`src/rtl/jtag_loopback_tester_pkg.sv`:
```
`default_nettype none
// +----------------------------------------------------------------------------+
// | Module      : selftest_pkg                                                  |
// | Description : Shared types and constants for the JTAG loopback self-test:  |
// |               FSM state enum, lane width, pattern count and pattern ROM.   |
// | Revision    : 1.0 - initial release                                         |
// +----------------------------------------------------------------------------+
package selftest_pkg;

  localparam int LANES        = 4;
  localparam int NUM_PATTERNS = 10;
  localparam int IDX_W        = 4;

  typedef logic [LANES-1:0] lane_t;

  // Walking one, walking zero, then all-low and all-high.
  localparam lane_t PATTERN_ROM [NUM_PATTERNS] = '{
    4'b0001, 4'b0010, 4'b0100, 4'b1000,
    4'b1110, 4'b1101, 4'b1011, 4'b0111,
    4'b0000, 4'b1111
  };

  typedef enum logic [1:0] {
    ST_IDLE   = 2'd0,
    ST_DRIVE  = 2'd1,
    ST_SAMPLE = 2'd2,
    ST_DONE   = 2'd3
  } state_e;

endpackage : selftest_pkg
`default_nettype wire

```
`src/rtl/jtag_loopback_tester_if.sv`:
```
`default_nettype none
// +----------------------------------------------------------------------------+
// | Module      : jtag_loopback_tester_if                                       |
// | Description : Host/loopback-side signal bundle of the self-test sequencer. |
// |               err_count exists only when SELFTEST_ERRCNT_EN is defined.    |
// | Revision    : 1.0 - initial release                                         |
// +----------------------------------------------------------------------------+
interface jtag_loopback_tester_if;
  import selftest_pkg::*;

  logic              start;
  logic [LANES-1:0]  jtag_in;
  logic [LANES-1:0]  jtag_out;
  logic              busy;
  logic              done;
  logic              pass;
  logic [LANES-1:0]  fail_lanes;
`ifdef SELFTEST_ERRCNT_EN
  logic [7:0]        err_count;
`endif

  // Host side: requests runs, closes the loopback, reads status.
  modport master (
    output start, jtag_in,
`ifdef SELFTEST_ERRCNT_EN
    input  err_count,
`endif
    input  jtag_out, busy, done, pass, fail_lanes
  );

  // Sequencer side.
  modport slave (
    input  start, jtag_in,
`ifdef SELFTEST_ERRCNT_EN
    output err_count,
`endif
    output jtag_out, busy, done, pass, fail_lanes
  );

endinterface : jtag_loopback_tester_if
`default_nettype wire

```
`src/rtl/jtag_loopback_tester_sync2.sv`:
```
`default_nettype none
// +----------------------------------------------------------------------------+
// | Module      : sync2                                                         |
// | Description : Parameterised-width two-flop synchroniser, async active-low  |
// |               reset to zero.                                               |
// | Revision    : 1.0 - initial release                                         |
// +----------------------------------------------------------------------------+
module sync2 #(
  parameter int WIDTH = 1
) (
  input  logic             clk,
  input  logic             rst_n,
  input  logic [WIDTH-1:0] d_i,
  output logic [WIDTH-1:0] q_o
);

  logic [WIDTH-1:0] meta_q;
  logic [WIDTH-1:0] sync_q;

  // Two back-to-back flops to resolve metastability of the async input.
  always_ff @(posedge clk or negedge rst_n) begin
    if (!rst_n) begin
      meta_q <= '0;
      sync_q <= '0;
    end else begin
      meta_q <= d_i;
      sync_q <= meta_q;
    end
  end

  assign q_o = sync_q;

endmodule : sync2
`default_nettype wire

```
`src/rtl/jtag_loopback_tester.sv`:
```
`default_nettype none
// +----------------------------------------------------------------------------+
// | Module      : jtag_loopback_tester                                          |
// | Description : Drives the pattern ROM onto the JTAG lines, samples the       |
// |               looped-back lines after SETTLE_CYCLES and accumulates sticky |
// |               per-lane mismatch flags over PASSES sequences.               |
// |               Optional macro SELFTEST_ERRCNT_EN adds a saturating 8-bit    |
// |               count of mismatching SAMPLE cycles (err_count).              |
// | Revision    : 1.0 - initial release                                         |
// +----------------------------------------------------------------------------+
module jtag_loopback_tester
  import selftest_pkg::*;
#(
  parameter int SETTLE_CYCLES = 4,
  parameter int PASSES        = 1
) (
  input  logic                  clk,
  input  logic                  rst_n,
  jtag_loopback_tester_if.slave bus
);

  localparam int SETTLE_W = (SETTLE_CYCLES > 1) ? $clog2(SETTLE_CYCLES) : 1;
  localparam int PASS_W   = (PASSES > 1) ? $clog2(PASSES) : 1;

  localparam logic [SETTLE_W-1:0] c_settle_last = SETTLE_W'(SETTLE_CYCLES - 1);
  localparam logic [PASS_W-1:0]   c_pass_last   = PASS_W'(PASSES - 1);
  localparam logic [IDX_W-1:0]    c_idx_last    = IDX_W'(NUM_PATTERNS - 1);

  // Synchronised inputs
  logic             start_sync;
  logic [LANES-1:0] jtag_sync;
  logic             start_prev_q;
  logic             start_edge;

  // FSM and counters
  state_e                state_q,    state_d;
  logic [IDX_W-1:0]      index_q,    index_d;
  logic [PASS_W-1:0]     pass_cnt_q, pass_cnt_d;
  logic [SETTLE_W-1:0]   settle_q,   settle_d;

  // Status registers
  logic                  busy_q, busy_d;
  logic                  done_q, done_d;
  logic                  pass_q, pass_d;
  logic [LANES-1:0]      fail_q, fail_d;
  logic [LANES-1:0]      mismatch;

`ifdef SELFTEST_ERRCNT_EN
  logic [7:0]            err_q, err_d;
`else
  // No error counter in this build.
`endif

  sync2 #(.WIDTH(1)) u_sync_start (
    .clk   (clk),
    .rst_n (rst_n),
    .d_i   (bus.start),
    .q_o   (start_sync)
  );

  sync2 #(.WIDTH(LANES)) u_sync_jtag (
    .clk   (clk),
    .rst_n (rst_n),
    .d_i   (bus.jtag_in),
    .q_o   (jtag_sync)
  );

  // Edges seen while not in IDLE are consumed here and lost, so a held or
  // re-toggled start during a run cannot restart or extend it.
  assign start_edge = start_sync & ~start_prev_q;
  assign mismatch   = jtag_sync ^ PATTERN_ROM[index_q];

  // State, counter and status registers.
  always_ff @(posedge clk or negedge rst_n) begin
    if (!rst_n) begin
      start_prev_q <= 1'b0;
      state_q      <= ST_IDLE;
      index_q      <= '0;
      pass_cnt_q   <= '0;
      settle_q     <= '0;
      busy_q       <= 1'b0;
      done_q       <= 1'b0;
      pass_q       <= 1'b0;
      fail_q       <= '0;
`ifdef SELFTEST_ERRCNT_EN
      err_q        <= '0;
`endif
    end else begin
      start_prev_q <= start_sync;
      state_q      <= state_d;
      index_q      <= index_d;
      pass_cnt_q   <= pass_cnt_d;
      settle_q     <= settle_d;
      busy_q       <= busy_d;
      done_q       <= done_d;
      pass_q       <= pass_d;
      fail_q       <= fail_d;
`ifdef SELFTEST_ERRCNT_EN
      err_q        <= err_d;
`endif
    end
  end

  // Next-state and register updates; status changes become visible the cycle
  // after the state that decides them.
  always_comb begin
    state_d    = state_q;
    index_d    = index_q;
    pass_cnt_d = pass_cnt_q;
    settle_d   = settle_q;
    busy_d     = busy_q;
    done_d     = done_q;
    pass_d     = pass_q;
    fail_d     = fail_q;
`ifdef SELFTEST_ERRCNT_EN
    err_d      = err_q;
`endif

    unique case (state_q)
      ST_IDLE: begin
        if (start_edge) begin
          done_d     = 1'b0;
          pass_d     = 1'b0;
          fail_d     = '0;
          busy_d     = 1'b1;
          index_d    = '0;
          pass_cnt_d = '0;
          settle_d   = '0;
`ifdef SELFTEST_ERRCNT_EN
          err_d      = '0;
`endif
          state_d    = ST_DRIVE;
        end
      end

      ST_DRIVE: begin
        if (settle_q == c_settle_last) begin
          settle_d = '0;
          state_d  = ST_SAMPLE;
        end else begin
          settle_d = settle_q + 1'b1;
        end
      end

      ST_SAMPLE: begin
        fail_d = fail_q | mismatch;
`ifdef SELFTEST_ERRCNT_EN
        if ((mismatch != '0) && (err_q != 8'hFF)) begin
          err_d = err_q + 8'd1;
        end
`endif
        if (index_q != c_idx_last) begin
          index_d = index_q + 1'b1;
          state_d = ST_DRIVE;
        end else if (pass_cnt_q != c_pass_last) begin
          pass_cnt_d = pass_cnt_q + 1'b1;
          index_d    = '0;
          state_d    = ST_DRIVE;
        end else begin
          state_d = ST_DONE;
        end
      end

      ST_DONE: begin
        busy_d  = 1'b0;
        done_d  = 1'b1;
        pass_d  = (fail_q == '0);
        state_d = ST_IDLE;
      end

      default: state_d = ST_IDLE;
    endcase
  end

  // Pattern is held through the SAMPLE cycle; lines are parked low otherwise.
  always_comb begin
    bus.jtag_out = '0;
    if ((state_q == ST_DRIVE) || (state_q == ST_SAMPLE)) begin
      bus.jtag_out = PATTERN_ROM[index_q];
    end
  end

  assign bus.busy       = busy_q;
  assign bus.done       = done_q;
  assign bus.pass       = pass_q;
  assign bus.fail_lanes = fail_q;
`ifdef SELFTEST_ERRCNT_EN
  assign bus.err_count  = err_q;
`endif

endmodule : jtag_loopback_tester
`default_nettype wire

```
`src/flat_wrapper.sv`:
```
// flat-port wrapper written by rule: the top's interface ports become plain ports
module jtag_loopback_tester_flat import selftest_pkg::*;
#(
  parameter int SETTLE_CYCLES = 4,
  parameter int PASSES        = 1
)
  (clk, rst_n, bus_start, bus_jtag_in, bus_jtag_out, bus_busy, bus_done, bus_pass, bus_fail_lanes);
  jtag_loopback_tester_if bus_i ();
  input  logic clk;
  input  logic rst_n;
  input wire logic [$bits(bus_i.start)-1:0] bus_start;
  input wire logic [$bits(bus_i.jtag_in)-1:0] bus_jtag_in;
  output wire logic [$bits(bus_i.jtag_out)-1:0] bus_jtag_out;
  output wire logic [$bits(bus_i.busy)-1:0] bus_busy;
  output wire logic [$bits(bus_i.done)-1:0] bus_done;
  output wire logic [$bits(bus_i.pass)-1:0] bus_pass;
  output wire logic [$bits(bus_i.fail_lanes)-1:0] bus_fail_lanes;
  assign bus_i.start = bus_start;
  assign bus_i.jtag_in = bus_jtag_in;
  assign bus_jtag_out = bus_i.jtag_out;
  assign bus_busy = bus_i.busy;
  assign bus_done = bus_i.done;
  assign bus_pass = bus_i.pass;
  assign bus_fail_lanes = bus_i.fail_lanes;
  jtag_loopback_tester #(.SETTLE_CYCLES(SETTLE_CYCLES), .PASSES(PASSES)) u_core (.clk(clk), .rst_n(rst_n), .bus(bus_i));
endmodule
```
`config.mk`:
```
export PLATFORM = asap7
export DESIGN_NAME = jtag_loopback_tester_flat
export DESIGN_NICKNAME = d
export VERILOG_FILES = /design/src/rtl/jtag_loopback_tester_pkg.sv /design/src/rtl/jtag_loopback_tester_if.sv /design/src/rtl/jtag_loopback_tester_sync2.sv /design/src/rtl/jtag_loopback_tester.sv /design/src/flat_wrapper.sv
export SDC_FILE = /design/constraint.sdc
export NUM_CORES = 1
export LEC_CHECK = 0
export BUFFER_PORTS_ARGS = -buffer_cell BUFx2_ASAP7_75t_R
export CORE_MARGIN = 1.5
export CORE_UTILIZATION = 51
export CORNER = TC
export DETAILED_ROUTE_END_ITERATION = 7
export HOLD_SLACK_MARGIN = 6.0
export PLACE_DENSITY = 0.74
export SLEW_MARGIN = 0
export SYNTH_ARGS = -nofsm -noshare
export SYNTH_HDL_FRONTEND = slang
export SYNTH_SLANG_ARGS = --single-unit
export TNS_END_PERCENT = 50
```
`constraint.sdc`:
```
# times in ps, capacitances in fF
create_clock -name clk -period 200 [get_ports clk]
set_input_delay 40 -clock clk [delete_from_list [all_inputs] [get_ports clk]]
set_output_delay 40 -clock clk [all_outputs]
set_load 0.5 [all_outputs]
```
==> results.yml, run 1 <==
drt:
  route.detailed.drc: 0
  wire_per_inst_um: 1.504
  viasPerCell: 5.592
  drt-initial-drc-count: 30
  drt-total-wl_um: 376
  drt.antenna.violating_nets: 0
  firstDrtPassIters: 2
  vias: 1398
logic_synthesis:
  syn_inst: 124
  ys_seq_area_frac: 0.5240
  ys_seq_elements: 26
  syn_avg_cell_area_um2: 0.1517
  yosys.cell_types.count: 26
  yosys_warnings: 1
  syn_area_um2: 18.81
outcome:
  failed_checks: "negative setup slack"
  status: "complete, but fails checks"
worst_setup_path:
  path_class: "reg -> out"
  reg2reg_slack_ps: -57
  cp_data_arrival_time_ps: 256
  critPathMaxFanout: 8
  cp-start-kind: "flip-flop"
  reg2reg_depth: 7
  r2r-end: "u_core.bus.fail_lanes[0]$_DFFE_PN0P_"
  cp-end-kind: "output port"
  required_ps: 160
  r2r-start: "u_core.index_q[3]$_DFFE_PN0P_"
grt:
  grt_pass1_wl_um: 594
  grt_pass1_vias: 1293
  grt_busiest_layer: "M3"
  grt_util_m2: 0.1145
  grt_use_m4: 0.01850
  grt_max_degree: 27
  use_m3: 0.1332
  gr-total-overflow: 0
  grt_usage: 0.05828
floorplanning:
  rows: 22
  io-pin-count: 18
  die_width_um: 9.072
  die_h_um: 9.072
  core_um2: 35.93
  dieArea_um2: 82.30
  start_util: 0.5235
cells_and_area:
  regArea_um2: 9.856
  multi_input_area_um2: 7.421
  fin_util: 0.7370
  synthToLayoutAreaGrowth_pct: 40.78
  n_antenna_cell: 0
  drive_gt1_frac: 0.4369
  instances_no_fill: 250
  fin_area_um2: 26.48
  fin_nets: 214
  fillers: 188
timing:
  fmax_mhz: 3374
  rsz0062_at_grt: "true"
  slew_headroom: 0.6566
  drv_slew: 0
  worst_slack_ps: -96.34
  period_share: 1.482
  period_minus_slack_ps: 296.3
  skew_ps: 4.681
  setup_violations: 16
  final_hold_viol_count: 0
  tightest_slew_ps: 109.9
pwr:
  power.density_nw_per_um2: 23900
  p_leak_nw: 21.97
  irDropWorstVdd_uv: 6665
run:
  cap_violations: 0
place:
  placedCellCount: 225
  portBuffers: 17
  dpl.hpwl_um: 273
  place_area_um2: 23.85
  place.gp.congestion: 0.5181
clocking:
  cts_root_buf: "BUFx2"
  clk-insertion-delay-late_ps: 50
  path_clk_slew_ps: 42
  clock_sinks: 26
  cts_made_buffers: 3
  tritoncts: "done"
  htree_num_levels: 1
  cts_buffer_depth: 2
min_path:
  hold_class: "in -> async"
==> cells in the mapped netlist, drive strengths merged <==
| library cell | instances | share of area |
|---|---|---|
| OAI21 | 1 | 0.0062 |
| AND2 | 5 | 0.023 |
| OR4 | 1 | 0.0054 |
| AND4 | 4 | 0.022 |
| XOR2 | 1 | 0.0085 |
| OA22 | 3 | 0.023 |
| TIEHI | 1 | 0.0023 |
| NOR2 | 10 | 0.047 |
| DFFASRHQN | 26 | 0.52 |
| XNOR2 | 3 | 0.027 |
| OA21 | 7 | 0.038 |
| AO221 | 1 | 0.0078 |
| AOI21 | 3 | 0.019 |
| OAI22 | 2 | 0.016 |
| AO21 | 10 | 0.047 |
| AND3 | 4 | 0.019 |
| AO32 | 1 | 0.0062 |
| OR2 | 1 | 0.0047 |
| AOI211 | 4 | 0.037 |
| OR3 | 4 | 0.019 |
| BUF | 7 | 0.039 |
| NAND2 | 1 | 0.0047 |
| INV | 24 | 0.056 |
==> how the worst max path moves through the flow <==
stage                     slack, ps  depth (start not counted)                                    to                          start
after floorplan                 -24                          6  u_core.bus.fail_lanes[2]$_DFFE_PN0P_  u_core.index_q[2]$_DFFE_PN0P_
after global placement          -33                          5                       bus_jtag_out[1]  u_core.index_q[1]$_DFFE_PN0P_
after detailed placement        -36                          5  u_core.bus.fail_lanes[1]$_DFFE_PN0P_  u_core.index_q[1]$_DFFE_PN0P_
after CTS                       -95                          6                       bus_jtag_out[2]  u_core.index_q[2]$_DFFE_PN0P_
after global routing           -104                          6                       bus_jtag_out[2]  u_core.index_q[2]$_DFFE_PN0P_
final                           -96                          6                       bus_jtag_out[2]  u_core.index_q[2]$_DFFE_PN0P_
==> cell type report <==
type / count / area share
timing repair buffer: 60 / 0.1993
sequential: 26 / 0.3722
multi-input combinational: 66 / 0.2803
inverter: 24 / 0.04185
tie: 26 / 0.04295
clock buffer: 4 / 0.01487
tap: 44 / 0.04846
==> critical path: stages (launching register included) <==
cell and delay [ps]:
DFFASRHQNx1 68, BUFx6f 26, AND3x1 19, AO21x1 22, OR3x1 36, NOR2x1 15
BUFx3 19
==> metrics by stage <==
stage                     power (mW)  worst slack [ps]  hold slack (ps)  setup TNS, ps
after floorplan               0.4117            -23.72            18.84         -88.12
after global placement        0.5024            -33.09            45.53         -280.1
after detailed placement      0.5090            -35.85            45.49         -332.9
after CTS                     0.6099            -94.74            14.14         -631.9
after global routing          0.6529            -104.2            12.35         -790.3
final                         0.6329            -96.34            12.05         -703.8
==> power breakdown <==
part	internal (mW)	switching [mW]	total [mW]
combinational	0.203	0.158	0.361
clock	0.0323	0.0443	0.0766
sequential	0.169	0.0269	0.196
total	0.403	0.229	0.633
==> routing by layer <==
layer,routed length [µm],share of wire
M2,130,0.35
M3,208,0.55
M4,33,0.088
M5,4,0.011
M6,0,0
M7,0,0
==> timing repair <==
| item | CTS | global route |
|---|---|---|
| hold buffers | 11 | 0 |
| setup buffers | 6 | 4 |
| pin swaps | 9 | 5 |
| setup endpoints to repair | 17 | 20 |
| endpoints found under the hold margin | 31 | 0 |
| cloned | 0 | 0 |
| gates resized for setup | 14 | 7 |
==> cell families (layout without fill, tap and decap cells) <==
family,Yosys count,count (layout),synth area share
XOR/XNOR,4,4,0.03566
flip-flops,26,26,0.5240
other,1,26,0.002326
buffers and inverters,31,88,0.09457
AND/OR/NAND/NOR,30,30,0.1434
AO/OA/AOI/OAI,32,32,0.2000
==> cells in the final DEF, fill, tap and decap left out, drive strengths merged, types with 2 or more instances in the layout <==
cell and instances:
OA22 3, OA21 7, BUF 64, AOI21 3, AOI211 4, AND4 4
TIEHI 26, XNOR2 3, OR3 4, INV 24, AO21 10, NOR2 10
AND3 4, OAI22 2, DFFASRHQN 26, AND2 5
==> registers in the layout (all words and copies together), names as in the netlist, 2 cells and up <==
signal / count
u_core.index_q: 4
u_core.bus.fail_lanes: 4
u_core.u_sync_jtag.q_o: 4
u_core.state_q: 2
u_core.u_sync_jtag.meta_q: 4
u_core.settle_q: 2
No activity file was read; power rests on OpenSTA's default activity.
==> inputs of run 2 (changes only) <==
--- a/config.mk
+++ b/config.mk
@@ -7,13 +7,15 @@
 export LEC_CHECK = 0
 export BUFFER_PORTS_ARGS = -buffer_cell BUFx2_ASAP7_75t_R
 export CORE_MARGIN = 1.5
-export CORE_UTILIZATION = 51
+export CORE_UTILIZATION = 52
 export CORNER = TC
 export DETAILED_ROUTE_END_ITERATION = 7
 export HOLD_SLACK_MARGIN = 6.0
-export PLACE_DENSITY = 0.74
+export PLACE_DENSITY = 0.77
 export SLEW_MARGIN = 0
 export SYNTH_ARGS = -nofsm -noshare
 export SYNTH_HDL_FRONTEND = slang
+export SYNTH_HIERARCHICAL = 1
+export SYNTH_MINIMUM_KEEP_SIZE = 0
 export SYNTH_SLANG_ARGS = --single-unit
 export TNS_END_PERCENT = 50
==> results.yml, run 2 <==
logic_synthesis:
  synth_area_leaders: "DFFASRHQNx1 52%, AO21x1 6.0%, AND2x2 4.6%"
  syn_inst: 128
  dominantRegCellSynth: "DFFASRHQNx1"
  yosys_warnings: 35
  async_reset_ff_frac: 1.000
  ys_seq_elements: 26
  post-synth-top-count-cell: "DFFASRHQNx1"
  syn_area_um2: 19.03
  syn_avg_cell_area_um2: 0.1486
  synth_commonest_cells: "26 x DFFASRHQNx1, 13 x AO21x1, 11 x INVx1, 10 x AND2x2, 10 x INVx3"
  ys_seq_area_frac: 0.5180
  synth_top_area_frac: 0.5180
  yosys.cell_types.count: 25
  yosys.area.top_type: "DFFASRHQNx1"
drt:
  viasPerCell: 5.426
  drt.antenna.violating_nets: 0
  route.detailed.drc: 0
  maxUsedRoutingLayer: "M5"
  m2_length_um: 114
  routed-wl-m3_um: 178
  wire_per_inst_um: 1.305
  vias: 1351
  drt-initial-drc-count: 16
  drt-total-wl_um: 325
  m4RoutedLength_um: 27
  firstDrtPassIters: 2
worst_setup_path:
  path_class: "reg -> out"
  cp_data_arrival_time_ps: 254
  cp-start-kind: "flip-flop"
  required_ps: 160
  cp-end-kind: "output port"
  critPathMaxFanout: 6
pwr:
  irDropWorstVdd_uv: 6432
  p_total_mw: 0.5744
  power.density_nw_per_um2: 21860
  p_leak_nw: 22.90
timing:
  hold_ws_ps: 13.94
  setup_tns_ps: -531.5
  skew_ps: 5.053
  period_minus_slack_ps: 293.6
  fmax_mhz: 3406
  drv_slew: 0
  final_hold_viol_count: 0
  tightest_slew_ps: 114.7
  period_share: 1.468
  setup_violations: 15
  worst_slack_ps: -93.61
  rsz0062_at_grt: "true"
  slew_headroom: 0.6415
min_path:
  hold_class: "in -> async"
clocking:
  cts_root_buf: "BUFx2"
  htree_num_levels: 1
  path_clk_slew_ps: 45
  clock_sinks: 26
  tritoncts: "done"
  clk-insertion-delay-late_ps: 51
  cts_made_buffers: 3
  cts_buffer_depth: 2
outcome:
  failed_checks: "negative setup slack"
  status: "complete, but fails checks"
grt:
  gr-total-overflow: 0
  grt_pass1_vias: 1303
  grt_usage: 0.05082
  grt_max_degree: 27
  grt_pass1_wl_um: 543
run:
  cap_violations: 0
cells_and_area:
  synthToLayoutAreaGrowth_pct: 38.08
  n_antenna_cell: 0
  fin_util: 0.7731
  final_cell_mix: "33 x BUFx3, 26 x DFFASRHQNx1, 26 x TIEHIx1"
  mostFrequentLayoutCell: "BUFx3"
  drive_gt1_frac: 0.4686
  fillers: 179
  fin_nets: 215
place:
  portBuffers: 17
  dpl.hpwl_um: 253.7
  place.gp.congestion: 0.4902
floorplanning:
  die_width_um: 9.048
  core_um2: 33.99
  die_h_um: 9.048
  rows: 21
  start_util: 0.5598
  io-pin-count: 18
  dieArea_um2: 81.87
[run 2: cell count changes in the layout (fill, tap and decap cells not counted), sizes merged, moves of 4 or more]
cell,delta
AND2,+5
AO21,+4
BUF,-5
NAND2,+5
NOR2,-6
OAI21,+6
[run 2: cell families (layout without fill, tap and decap cells)]
| kind of cell | count (synthesis) | in the layout | synth area share |
|---|---|---|---|
| AOI/OAI and AO/OA | 37 | 37 | 0.2069 |
| and+or+nand+nor | 30 | 30 | 0.1387 |
| buffers and inverters | 28 | 84 | 0.09349 |
| DFF | 26 | 26 | 0.5180 |
| xor gates and xnor gates | 4 | 4 | 0.03602 |
| other | 3 | 26 | 0.006897 |
[run 2: power breakdown]
| group | total (mW) | internal (mW) | switching [mW] |
|---|---|---|---|
| clock network | 0.0648 | 0.0178 | 0.0470 |
| registers | 0.190 | 0.163 | 0.0270 |
| logic | 0.320 | 0.180 | 0.140 |
| total | 0.574 | 0.361 | 0.214 |
[run 2: worst max-delay path, stage by stage, from the launching register on]
cell	delay, ps
DFFASRHQNx1	88
AND2x2	34
AO21x1	21
AO21x1	23
AND2x2	20
BUFx3	16
[run 2: cell type report]
class                           instances  area (µm²)  share of cell area
Inverter                               24       1.443             0.05494
Timing Repair Buffer                   56       4.928              0.1876
Clock buffer                            3      0.2187            0.008324
Tie cell                               26       1.137             0.04329
Clock inverter                          1     0.07290            0.002775
Multi-Input combinational cell         71       7.392              0.2814
Sequential cell                        26       9.856              0.3751
Tap cell                               42       1.225             0.04661
[run 2: metal layers]
metal,vias to the layer above,track usage
M1,534,-
M2,752,0.1020
M3,56,0.1182
M4,9,0.01591
M5,0,0.009052
M6,0,0
M7,-,0
[run 2: final timing paths]
check / depth (start not counted) / startpoint / slack [ps] / end
max: 5 / u_core/index_q[1]$_DFFE_PN0P_ / -94 / bus_jtag_out[0]
min: 2 / rst_n / 14 / u_core/bus.fail_lanes[2]$_DFFE_PN0P_
max reg2reg: 7 / u_core/index_q[2]$_DFFE_PN0P_ / -36 / u_core/bus.fail_lanes[2]$_DFFE_PN0P_
min reg2reg: 1 / u_core/u_sync_jtag/meta_q[3]$_DFF_PN0_ / 44 / u_core/u_sync_jtag/q_o[3]$_DFF_PN0_
max in group asynchronous: 2 / rst_n / 157 / u_core/u_sync_start/q_o$_DFF_PN0_
min in group clk: 3 / bus_jtag_in[3] / 14 / u_core/u_sync_jtag/meta_q[3]$_DFF_PN0_
[run 2: per-stage QoR]
step | setup slack (ps) | cell area (µm²) | std cells
finish | -93.61 | 26.27 | 249
detailed placement | -34.45 | 24.01 | 227
global placement | -30.77 | 24.01 | 227
global route | -101.1 | 26.27 | 249
floorplan | -20.81 | 20.05 | 151
CTS | -95.34 | 25.89 | 247
[run 2: what timing repair did]
action | 4_1_cts | 5_1_grt
endpoints found under the setup margin | 18 | 18
pin swaps | 7 | 10
endpoints found under the hold margin | 31 | 0
hold buffers | 11 | 0
gates resized for setup | 15 | 6
setup buffers | 8 | 3
cloned | 0 | 0
==> inputs of run 3 (changes only) <==
--- a/config.mk
+++ b/config.mk
@@ -6,12 +6,14 @@
 export NUM_CORES = 1
 export LEC_CHECK = 0
 export BUFFER_PORTS_ARGS = -buffer_cell BUFx2_ASAP7_75t_R
+export CELL_PAD_IN_SITES_DETAIL_PLACEMENT = 1
+export CELL_PAD_IN_SITES_GLOBAL_PLACEMENT = 2
 export CORE_MARGIN = 1.5
-export CORE_UTILIZATION = 52
+export CORE_UTILIZATION = 35
 export CORNER = TC
 export DETAILED_ROUTE_END_ITERATION = 7
 export HOLD_SLACK_MARGIN = 6.0
-export PLACE_DENSITY = 0.77
+export PLACE_DENSITY_LB_ADDON = 0.1
 export SLEW_MARGIN = 0
 export SYNTH_ARGS = -nofsm -noshare
 export SYNTH_HDL_FRONTEND = slang
==> results.yml, run 3 (same netlist as run 2, synthesis figures left out) <==
cells_and_area:
  synthToLayoutAreaGrowth_pct: 37.39
  drive_gt1_frac: 0.4608
  final_cell_mix: "34 x BUFx3, 26 x DFFASRHQNx1, 26 x TIEHIx1"
  fin_nets: 212
  mostFrequentLayoutCell: "BUFx3"
  fin_util: 0.5071
  n_antenna_cell: 0
place:
  portBuffers: 17
  dpl.hpwl_um: 269.7
  place.gp.congestion: 0.5215
worst_setup_path:
  required_ps: 160
  cp-end-kind: "output port"
  cp-start-kind: "flip-flop"
  path_class: "reg -> out"
  cp_data_arrival_time_ps: 259
  critPathMaxFanout: 6
pwr:
  clkPwrFrac: 0.118
  power.density_nw_per_um2: 22060
  power.internal_mw: 0.3592
  p_total_mw: 0.5766
  p_seq_frac: 0.327
  swShare: 0.3770
  combPwrFrac: 0.556
  irDropWorstVdd_uv: 3841
  p_leak_nw: 21.69
  p_sw_mw: 0.2174
grt:
  use_m3: 0.08769
  grt_pass1_wl_um: 599
  grt_usage: 0.04287
  gr-total-overflow: 0
  grt_busiest_layer: "M2"
  grt_use_m4: 0.01590
  grt_util_m2: 0.08933
  grt_pass1_vias: 1301
  grt_max_degree: 27
timing:
  rsz0062_at_grt: "true"
  final_hold_viol_count: 0
  period_share: 1.493
  setup_violations: 13
  tightest_slew_ps: 116.9
  skew_ps: 4.956
  slew_headroom: 0.6348
  period_minus_slack_ps: 298.7
  fmax_mhz: 3348
  drv_slew: 0
  worst_slack_ps: -98.69
drt:
  m4RoutedLength_um: 18
  drt-total-wl_um: 363
  vias: 1342
  drt.antenna.violating_nets: 0
  route.detailed.drc: 0
  viasPerCell: 5.242
  drt-initial-drc-count: 35
  firstDrtPassIters: 2
  wire_per_inst_um: 1.418
  routed-wl-m3_um: 184
  m2_length_um: 150
clocking:
  htree_num_levels: 1
  clk-insertion-delay-late_ps: 53
  tritoncts: "done"
  clock_sinks: 26
  cts_root_buf: "BUFx2"
  path_clk_slew_ps: 47
  cts_buffer_depth: 2
  cts_made_buffers: 3
run:
  cap_violations: 0
floorplanning:
  dieArea_um2: 107.6
  core_um2: 51.55
  rows: 26
  die_width_um: 10.37
  die_h_um: 10.37
  start_util: 0.3691
  io-pin-count: 18
min_path:
  hold_class: "in -> reg"
outcome:
  failed_checks: "negative setup slack"
  status: "complete, but fails checks"
[run 3: timing repair]
action                                 CTS  global route
pin swaps                               10             6
resized for setup                       13             5
setup endpoints to repair               16            18
hold buffers                            11             0
gates cloned                             0             0
endpoints found under the hold margin   31             0
setup buffers                            7             4
[run 3: cell type report]
type | count | area (µm²)
clock buffers | 3 | 0.2187
clock inverters | 1 | 0.07290
fillers | 381 | 25.41
inverters | 24 | 1.458
multi-input cells | 71 | 7.377
flip-flops and latches | 26 | 9.856
well taps | 52 | 1.516
tie cells | 26 | 1.137
repair buffers | 53 | 4.505
[run 3: path summary, 6_finish.rpt]
kind	startpoint	end	slack, ps	depth (start not counted)
worst max register to register	u_core/index_q[1]$_DFFE_PN0P_	u_core/bus.fail_lanes[0]$_DFFE_PN0P_	-44	6
min in group asynchronous	rst_n	u_core/index_q[2]$_DFFE_PN0P_	13	2
worst min register to register	u_core/u_sync_jtag/meta_q[2]$_DFF_PN0_	u_core/u_sync_jtag/q_o[2]$_DFF_PN0_	44	1
worst min-delay path	bus_jtag_in[1]	u_core/u_sync_jtag/meta_q[1]$_DFF_PN0_	12	3
worst max-delay path	u_core/index_q[1]$_DFFE_PN0P_	bus_jtag_out[0]	-99	5
max in group asynchronous	rst_n	u_core/u_sync_start/meta_q$_DFF_PN0_	158	2
[run 3: through the flow]
stage               hold WS (ps)  worst slack, ps  instance area, µm²  TNS (ps)  instances
detailed placement         45.50           -44.11               23.95    -270.8        233
global route               8.057           -108.0               26.14    -665.1        256
global placement           45.39           -40.44               23.95    -249.0        233
CTS                        10.12           -98.95               25.85    -554.2        254
floorplan                  18.84           -20.81               20.05    -140.4        151
finish                     12.14           -98.69               26.14    -550.1        256
[run 3: layer usage]
| layer | part of all wire | vias to the layer above |
|---|---|---|
| M6 | 0 | 0 |
| M3 | 0.51 | 43 |
| M7 | 0 | - |
| M2 | 0.41 | 760 |
| M5 | 0.025 | 0 |
| M1 | - | 528 |
| M4 | 0.050 | 11 |
[run 3: worst max-delay path, cell delays in order (launching register included)]
cell	delay, ps
DFFASRHQNx1	89
AND2x2	35
AO21x1	21
AO21x1	23
AND2x2	21
BUFx3	17
[run 3: power by group through the flow]
| stage | Clock (mW) | Sequential, mW | Combinational [mW] |
|---|---|---|---|
| 5_1_grt | 0.0731 | 0.192 | 0.336 |
| 6_report | 0.0679 | 0.188 | 0.320 |
| 4_1_cts | 0.0697 | 0.189 | 0.315 |
| 3_5_place_dp | 0 | 0.195 | 0.279 |
| 3_3_place_gp | 0 | 0.195 | 0.278 |
| 2_1_floorplan | 0 | 0.192 | 0.192 |
